`src/rtl/prio_encoder_q.sv`:
```
// Registered N-way request encoder: sticky pending bits, fixed-priority or round-robin grant.
// Latency: req edge t -> pending after t -> out_valid/out_idx after t+1; one grant per cycle.
// Backpressure: out_valid/out_idx/rr_ptr hold while out_ready=0; requests keep accumulating in pending.
module prio_encoder_q #(
    parameter int N = 8,
    parameter int W = 3
) (
    input  logic         clk,
    input  logic         rst_n,
    input  logic [N-1:0] req,
    input  logic         mode_rr,
    input  logic         out_ready,
    output logic         out_valid,
    output logic [W-1:0] out_idx,
    output logic [N-1:0] pending,
    output logic         busy
);

    logic [W-1:0] rr_ptr;
    logic [W-1:0] win_fix;
    logic [W-1:0] win_rr;
    logic [W-1:0] winner;
    logic [W:0]   cand;
    logic         found;
    logic         load;
    logic         grant;
    logic [N-1:0] clear_mask;

    // Last set bit in ascending scan is the highest index.
    always_comb begin
        win_fix = '0;
        for (int i = 0; i < N; i++) begin
            if (pending[i]) win_fix = W'(i);
        end
    end

    // Upward scan from rr_ptr with wrap; cand stays below N since rr_ptr < N.
    always_comb begin
        win_rr = '0;
        found  = 1'b0;
        cand   = '0;
        for (int k = 0; k < N; k++) begin
            cand = {1'b0, rr_ptr} + (W+1)'(k);
            if (cand >= (W+1)'(N)) cand = cand - (W+1)'(N);
            if (!found && pending[cand[W-1:0]]) begin
                win_rr = cand[W-1:0];
                found  = 1'b1;
            end
        end
    end

    assign winner     = mode_rr ? win_rr : win_fix;
    assign load       = !out_valid || out_ready;
    assign grant      = load && (|pending);
    assign clear_mask = grant ? (N'(1) << winner) : '0;
    assign busy       = (|pending) || out_valid;

    always_ff @(posedge clk or negedge rst_n) begin
        if (!rst_n) begin
            pending   <= '0;
            out_valid <= 1'b0;
            out_idx   <= '0;
            rr_ptr    <= '0;
        end else begin
            // A request arriving on the grant edge re-arms the bit (set wins).
            pending <= (pending & ~clear_mask) | req;
            if (load) begin
                out_valid <= |pending;
                if (grant) begin
                    out_idx <= winner;
                    if (mode_rr) rr_ptr <= (winner == W'(N-1)) ? '0 : winner + W'(1);
                end
            end
        end
    end

endmodule

```
`config.mk`:
```
export PLATFORM = asap7
export DESIGN_NAME = prio_encoder_q
export DESIGN_NICKNAME = d
export VERILOG_FILES = /design/src/rtl/prio_encoder_q.sv
export SDC_FILE = /design/constraint.sdc
export NUM_CORES = 1
export LEC_CHECK = 0
export CAP_MARGIN = 20
export CORE_MARGIN = 1
export CORE_UTILIZATION = 55
export CORNER = BC
export CTS_CLUSTER_DIAMETER = 50
export DETAILED_ROUTE_END_ITERATION = 10
export DONT_BUFFER_PORTS = 1
export GPL_ROUTABILITY_DRIVEN = 0
export HOLD_SLACK_MARGIN = 2.0
export PLACE_DENSITY = 0.78
export SYNTH_ARGS = -nofsm -noshare
export SYNTH_HDL_FRONTEND = slang
export SYNTH_SLANG_ARGS = --single-unit
```
`constraint.sdc`:
```
# times in ps, capacitances in fF
create_clock -name clk -period 475 [get_ports clk]
set_clock_uncertainty 5 [all_clocks]
set_input_delay 47.5 -clock clk [delete_from_list [all_inputs] [get_ports clk]]
set_output_delay 47.5 -clock clk [all_outputs]
set_load 2 [all_outputs]
```
Word level (Yosys, flattened, before mapping):

Index checks and enable logic that the tools add are counted.

* bits in registers: 15
* bits of input ports: 12

* add/subtract/negate cells: 16
* order comparisons: 16
* equality and inequality tests: 1
* shift-type cells: 1
* mux-type cells: 49
* bitwise operators: 3
* reductions and logical operators: 21

Operator list (count)
* 3-bit 2-to-1 mux: 22
* 3-bit by 4-bit less-than comparator with 1-bit output, second input constant: 8
* 4-bit greater-or-equal comparator, second input constant: 7
* 1-bit binary-select mux with 3-bit select: 8
* 3-bit by 1-bit subtractor with 3-bit output, second input constant: 8
* 3-bit by 3-bit adder with 4-bit output, second input constant: 4
* 1-bit 2-to-1 mux: 16
* 3-bit by 2-bit adder with 4-bit output, second input constant: 2
* 8-bit bitwise AND: 1
* 1-bit logical AND: 8
* 1-bit logical NOT: 8
* 8-bit 2-to-1 mux: 1
* 8-bit NOT: 1
* 8-bit bitwise OR: 1
* 8-bit OR reduction: 1
* 1-bit by 3-bit << shifter with 8-bit output, first input constant: 1
* 3-bit by 1-bit adder with 4-bit output, second input constant: 1
* 3-bit by 4-bit greater-or-equal comparator with 1-bit output, second input constant: 1
* 2-bit 2-to-1 mux: 2
* 3-bit by 1-bit adder with 3-bit output, second input constant: 1
* 3-bit == test, second input constant: 1
* 3-bit AND reduction: 1
* 1-bit logical OR: 2
* 2-bit AND reduction: 1

Longest topological paths before layout:

Gate-level depths: netlist (run 1).

* word-level depth: 32
* mapped depth: 11
* depth with buffers taken out: 9

Worst setup path after synthesis (run 1):

OpenSTA, ideal clock, no wires.

* kind: reg-to-reg
* start point: register rr_ptr[0]
* end point: register rr_ptr[2]
* setup time: 5.9 ps
* arrival: 293.6 ps
* data required time: 464.1 ps
* setup slack: 170.5 ps
* stages on the path, launching flop included: 10
* path buffers: 1
* path through: DFFASRHQNx1 > BUFx2 > OA211x2 > OR3x1 > AND2x2 > OR5x1 > AO21x1 > AO32x2 > OR4x1 > OA211x2

* longest elaborated chain between the ends: 29

RTL lines
* start, declared: RTL line 19 `logic [W-1:0] rr_ptr;`
* start signal, assigned: RTL line 71 `if (mode_rr) rr_ptr <= (winner == W'(N-1)) ? '0 : winner + W'(1);`
* parallel branches: the longest is 25 deep, another holds 3-bit by 1-bit adder with 4-bit output
* 3-bit 2-to-1 mux (*): RTL line 45 `if (!found && pending[cand[W-1:0]]) begin`
* 3-bit 2-to-1 mux (*): RTL line 52 `assign winner = mode_rr ? win_rr : win_fix;`
* 3-bit by 1-bit adder with 3-bit output or 3-bit == test (tied branches): RTL line 71
* 3-bit 2-to-1 mux (*): RTL line 71

Mark *: on every way between the ends. The select of a mux whose other input is x is not followed.
A chain may end at the register's enable or synchronous reset.

Final worst setup path (run 1):

* start point: register rr_ptr[2]
* end point: register rr_ptr[2]

Same word-level chain as after synthesis.

==> flow_summary.yaml, run 1 <==
logic_synthesis:
  synth-async-reset-ratio_pct: 100.0
  avgSynthCellArea_um2: 0.1217
  synth_flop_cell: "DFFASRHQNx1"
  netlist_area_um2: 26.78
  syn_inst: 220
  ys_seq_area_share_pct: 21.23
  yosysWarnings: 1
  yosysUniqueCellTypes: 43
  ys_ff_latch: 15
power:
  ir_drop_mv: 3.223
  p_per_area_nw_per_um2: 20610
  pwr-share-comb_pct: 81.4
  p_leak_nw: 16.29
  power.share.switching_pct: 49.65
  p_seq_share_pct: 14.0
  switchingPower_mw: 0.2902
  p_int_mw: 0.2942
  p_clk_share_pct: 4.6
route:
  post-route-drc-count: 0
  antenna_left: 0
  viasPerCell: 7.957
  vias: 2236
  wl_um: 600
  drt-pass1-iter-count: 4
  drtIter0Drc: 92
  routedWlPerCell_um: 2.135
sta:
  grt_setup_unrepaired: "false"
  post-route-period-util_pct: 75.38
  finalMaxSlewViolations: 0
  slew-limit-headroom_pct: 69.19
  setup-tns-final_ps: 0
  fmax_ghz: 2.793
  setup_viol_count_final: 0
  hold_violations: 0
  fin_crit_ps: 358.1
  tightest_slew_ps: 98.60
critical_path:
  cp.required_ps: 500
  critPathMaxFanout: 12
  cpMostUsedCell: "OA211x2"
  start_kind: "register"
  slowest_stage: "DFFASRHQNx1"
  crit_buf_inv: 1
  crit_chain: "INVx1 > OA211x2 > OR3x1 > AND2x2 > OR5x1 > AO21x1 > AO32x2 > OR4x1 > OA211x2"
  cp-end-kind: "register"
  path_delay_family: "simple AND/OR/NAND/NOR gates"
  slowest_delay_ps: 79
  crit_arrival_ps: 383
  critical_path_class: "register to register"
clock_network:
  clock_path_buffers: 2
  cts_resized: 0
  cts_tree: "done"
  clkLatencyLatePin_ps: 32
  clockRootBuffer: "BUFx2"
  ctsHoldBuffers: 1
  clock_sinks: 15
  cts_max_level: 1
  cts_inserted_buffers: 3
  clkTransAtPathRegs_ps: 20
  cts_setup_buffers: 0
run_status:
  status: "finished clean"
finish:
  final_common_cell: "AO21x1"
  final_util_pct: 60.78
  drive_gt1_share_pct: 33.33
  area_growth_pct: 5.881
  fin_nets: 244
  diodes: 0
  mostFrequentLayoutCells: "AO21x1 (22), NAND2x1 (20), OA211x2 (19)"
worst_hold_path:
  min_path_type: "input port to register"
floorplan:
  rows: 25
  dieArea_um2: 80.60
  fp.coreArea_um2: 46.66
  start_util_pct: 57.41
  io_pins: 25
  die_h_um: 8.978
  die_w_um: 8.978
global_route:
  track_usage_pct: 9.432
  grt_pass1_wl_um: 949
  grt_max_degree: 38
  grt_pass1_vias: 1926
  grt-ovfl-total: 0
run:
  maxCapViolations: 0
placement:
  hpwlAfterDp_um: 480.9
  port_buffers: 0
-- path summary, 6_finish.rpt --
kind / start / endpoint / slack [ps] / cells after the start
max: rr_ptr[2] / rr_ptr[2] / 117 / 9
min: req[0] / pending[0] / 7 / 1
max reg2reg: rr_ptr[2] / rr_ptr[2] / 117 / 9
min reg2reg: out_valid / out_valid / 42 / 1
max in group asynchronous: rst_n / rr_ptr[2] / 441 / 1
min in group asynchronous: rst_n / out_idx[0] / 11 / 1
-- power by group through the flow --
stage          Clock, mW  Sequential (mW)  Combinational, mW
3_3_place_gp           0           0.0830              0.468
4_1_cts           0.0266           0.0817              0.472
6_report          0.0268           0.0820              0.476
2_1_floorplan          0           0.0755              0.456
5_1_grt           0.0283           0.0829              0.491
3_5_place_dp           0           0.0832              0.470
-- cell families after synthesis --
| family | synth area share (%) |
|---|---|
| AOI/OAI and AO/OA | 38.11 |
| and+or+nand+nor | 29.18 |
| buffers and inverters | 7.022 |
| DFF | 21.23 |
| xor gates and xnor gates | 4.300 |
| other | 0.1633 |
-- synthesized netlist by cell type, types with 2 or more instances --
cell | number | share of area (%)
AOI21x1 | 8 | 3.5
AO21x1 | 22 | 7.2
XNOR2x2 | 4 | 2.4
OAI22x1 | 3 | 1.6
AOI22x1 | 5 | 2.7
OA22x2 | 2 | 1.1
AO22x1 | 2 | 0.98
OR4x1 | 9 | 3.4
INVx1 | 15 | 2.4
DFFASRHQNx1 | 15 | 21
OA211x2 | 19 | 8.3
XNOR2x1 | 2 | 1.3
AND4x1 | 7 | 2.7
OA21x2 | 14 | 5.3
NAND2x1 | 20 | 6.5
AND2x2 | 16 | 5.2
AOI221x1 | 2 | 1.5
NOR2x1 | 4 | 1.3
AND3x1 | 4 | 1.3
BUFx2 | 6 | 1.6
NAND2x2 | 2 | 1.1
OR3x1 | 13 | 4.2
OAI21x1 | 3 | 1.3
INVx2 | 2 | 0.44
BUFx3 | 3 | 0.98
-- stage by stage --
stage	hold slack, ps	total power, mW	instance area [um^2]	setup slack [ps]	cells
floorplan	25.60	0.5313	27.40	170.5	234
global placement	25.86	0.5510	27.92	126.6	275
detailed placement	25.84	0.5535	27.92	121.5	275
CTS	2.437	0.5806	28.29	119.9	280
global route	5.499	0.6025	28.36	110.6	281
finish	6.852	0.5844	28.36	116.9	281
-- registers in the layout, summed over array words and instances (netlist names) --
name,flops
pending,8
out_idx,3
rr_ptr,3
out_valid,1
-- metal layers --
layer / up-vias / wire, um / GRT usage [%]
M2: 1201 / 209 / 22.86
M5: 0 / 22 / 1.374
M1: 826 / - / -
M7: - / 0 / 0
M6: 0 / 0 / 0
M4: 27 / 80 / 2.991
M3: 182 / 288 / 18.36
-- area by class of cell --
type                       instances  area, um^2
timing repair buffer               4      0.3208
fill                             248       18.30
clock buffer                       4      0.2916
inverter                          17      0.7727
sequential                        15       5.686
tap                               50       1.458
multi-input combinational        176       19.17
tie                               15      0.6561
No activity file was read; power rests on OpenSTA's default activity.
==> run 2: changes to the inputs <==
==> constraint.sdc (replaced) <==
# times in ps, capacitances in fF
create_clock -name clk -period 360 [get_ports clk]
set_clock_uncertainty 5 [all_clocks]
set_input_delay 36 -clock clk [delete_from_list [all_inputs] [get_ports clk]]
set_output_delay 36 -clock clk [all_outputs]
set_load 2 [all_outputs]
==> flow_summary.yaml, run 2 (synthesized netlist as in run 1, its figures left out) <==
finish:
  top_register: "pending"
  final_common_cell: "AO21x1"
  fin_cells: 292
  area_growth_pct: 9.964
  drive_gt1_share_pct: 36.36
  fin_nets: 255
  top_regs: "pending: 8 flops, out_idx: 3 flops, rr_ptr: 3 flops"
  largest_reg_flops: 8
  mostFrequentLayoutCells: "AO21x1 (22), NAND2x1 (20), OA211x2 (19)"
  diodes: 0
run_status:
  status: "finished clean"
clock_network:
  clock_sinks: 15
  cts_max_level: 1
  cts_inserted_buffers: 3
  cts_setup_buffers: 0
  clkTransAtPathRegs_ps: 21
  clock_path_buffers: 2
  clkLatencyLatePin_ps: 33
  cts_tree: "done"
  cts_resized: 0
  clockRootBuffer: "BUFx2"
power:
  p_clk_share_pct: 6.4
  ir_drop_mv: 4.374
  switchingPower_mw: 0.3855
  p_seq_share_pct: 12.8
  p_int_mw: 0.4092
  p_leak_nw: 17.13
  pwr-share-comb_pct: 80.7
  power.share.switching_pct: 48.51
  p_per_area_nw_per_um2: 26980
critical_path:
  worstRegToRegCells: 10
  reg2reg_from: "rr_ptr[1]"
  slowest_delay_ps: 46
  cp-end-kind: "register"
  crit_arrival_ps: 352
  cp.required_ps: 384
  r2r-end: "rr_ptr[2]"
  slowest_stage: "DFFASRHQNx1"
  rrSetupSlack_ps: 31
  crit_chain: "BUFx6f > OR2x6 > XNOR2x1 > OR3x1 > AND2x2 > OR5x1 > AO21x1 > AO32x2 > OR4x1 > OA211x2"
  critical_path_class: "register to register"
  critPathMaxFanout: 37
  start_kind: "register"
route:
  drtIter0Drc: 55
  post-route-drc-count: 0
  viasPerCell: 7.829
  antenna_left: 0
  wl_um: 596
  vias: 2286
  routedWlPerCell_um: 2.041
  drt-pass1-iter-count: 3
global_route:
  m3_usage_pct: 19.21
  grt-ovfl-total: 0
  grt_pass1_wl_um: 929
  grt_pass1_vias: 2001
  track_usage_pct: 9.178
  top_usage_layer: "M2"
  use_m4_pct: 2.833
  grt_max_degree: 38
  gr-usage-m2_pct: 21.07
sta:
  setup_viol_count_final: 0
  tightest_slew_ps: 55.34
  post-route-period-util_pct: 91.32
  hold_violations: 0
  grt_setup_unrepaired: "false"
  setup-tns-final_ps: 0
  slew-limit-headroom_pct: 82.71
  finalMaxSlewViolations: 0
  fin_crit_ps: 328.8
  fmax_ghz: 3.042
floorplan:
  rows: 25
  io_pins: 25
  dieArea_um2: 80.60
  fp.coreArea_um2: 46.66
  start_util_pct: 57.41
  die_w_um: 8.978
  die_h_um: 8.978
worst_hold_path:
  whs_endpoint: "pending[0]"
  worstHoldStart: "req[0]"
  whs_path_depth: 2
  min_path_type: "input port to register"
placement:
  dp_cells: 276
  port_buffers: 0
  hpwlAfterDp_um: 481
run:
  maxCapViolations: 0
[run 2: worst max-delay path, delay by kind of cell (launching register included)]
| kind | cells | cell delay (ps) |
|---|---|---|
| compound gates | 3 | 76 |
| simple gates | 5 | 140 |
| xor+xnor | 1 | 23 |
| flops | 1 | 46 |
| buf+inv | 1 | 28 |
[run 2: worst max-delay path by stage]
stage | from | to | slack (ps) | cells past startpoint
floorplan | rr_ptr[0] | rr_ptr[2] | 55 | 9
global placement | rr_ptr[1] | rr_ptr[2] | 44 | 10
detailed placement | rr_ptr[1] | rr_ptr[2] | 40 | 10
CTS | rr_ptr[1] | rr_ptr[2] | 36 | 10
global route | rr_ptr[1] | rr_ptr[2] | 25 | 10
finish | rr_ptr[1] | rr_ptr[2] | 31 | 10
[run 2: routing by layer]
layer,vias up,wire length [um]
M1,849,-
M2,1241,207
M3,172,295
M4,24,73
M5,0,19
M6,0,0
M7,-,0
[run 2: power groups by stage]
stage | logic [mW] | registers, mW | clock network, mW
after floorplan | 0.601 | 0.0996 | 0
after global placement | 0.628 | 0.103 | 0
final | 0.642 | 0.102 | 0.0510
after CTS | 0.636 | 0.102 | 0.0509
after global routing | 0.663 | 0.103 | 0.0533
after detailed placement | 0.632 | 0.104 | 0
[run 2: cell type report]
type / count / area (um^2)
Clock buffer: 4 / 0.4520
Tap cell: 50 / 1.458
Multi-Input combinational cell: 176 / 19.17
Tie cell: 15 / 0.6561
Fill cell: 256 / 17.20
Sequential cell: 15 / 5.686
Inverter: 17 / 0.7727
Timing Repair Buffer: 15 / 1.254
[run 2: metrics by stage]
step	total power, mW	worst slack [ps]	util (%)	area [um^2]	hold WS (ps)
floorplan	0.7011	55.47	-	27.40	14.10
global placement	0.7314	43.98	60.28	28.12	14.35
detailed placement	0.7359	39.60	60.28	28.12	14.34
CTS	0.7890	36.00	62.97	29.38	3.162
global route	0.8186	25.26	63.13	29.45	5.911
finish	0.7947	31.24	63.13	29.45	6.404
[run 2: timing repair]
item / CTS / global route
hold buffers: 11 / 1
hold endpoints to repair: 24 / 1
setup endpoints to repair: 0 / 0
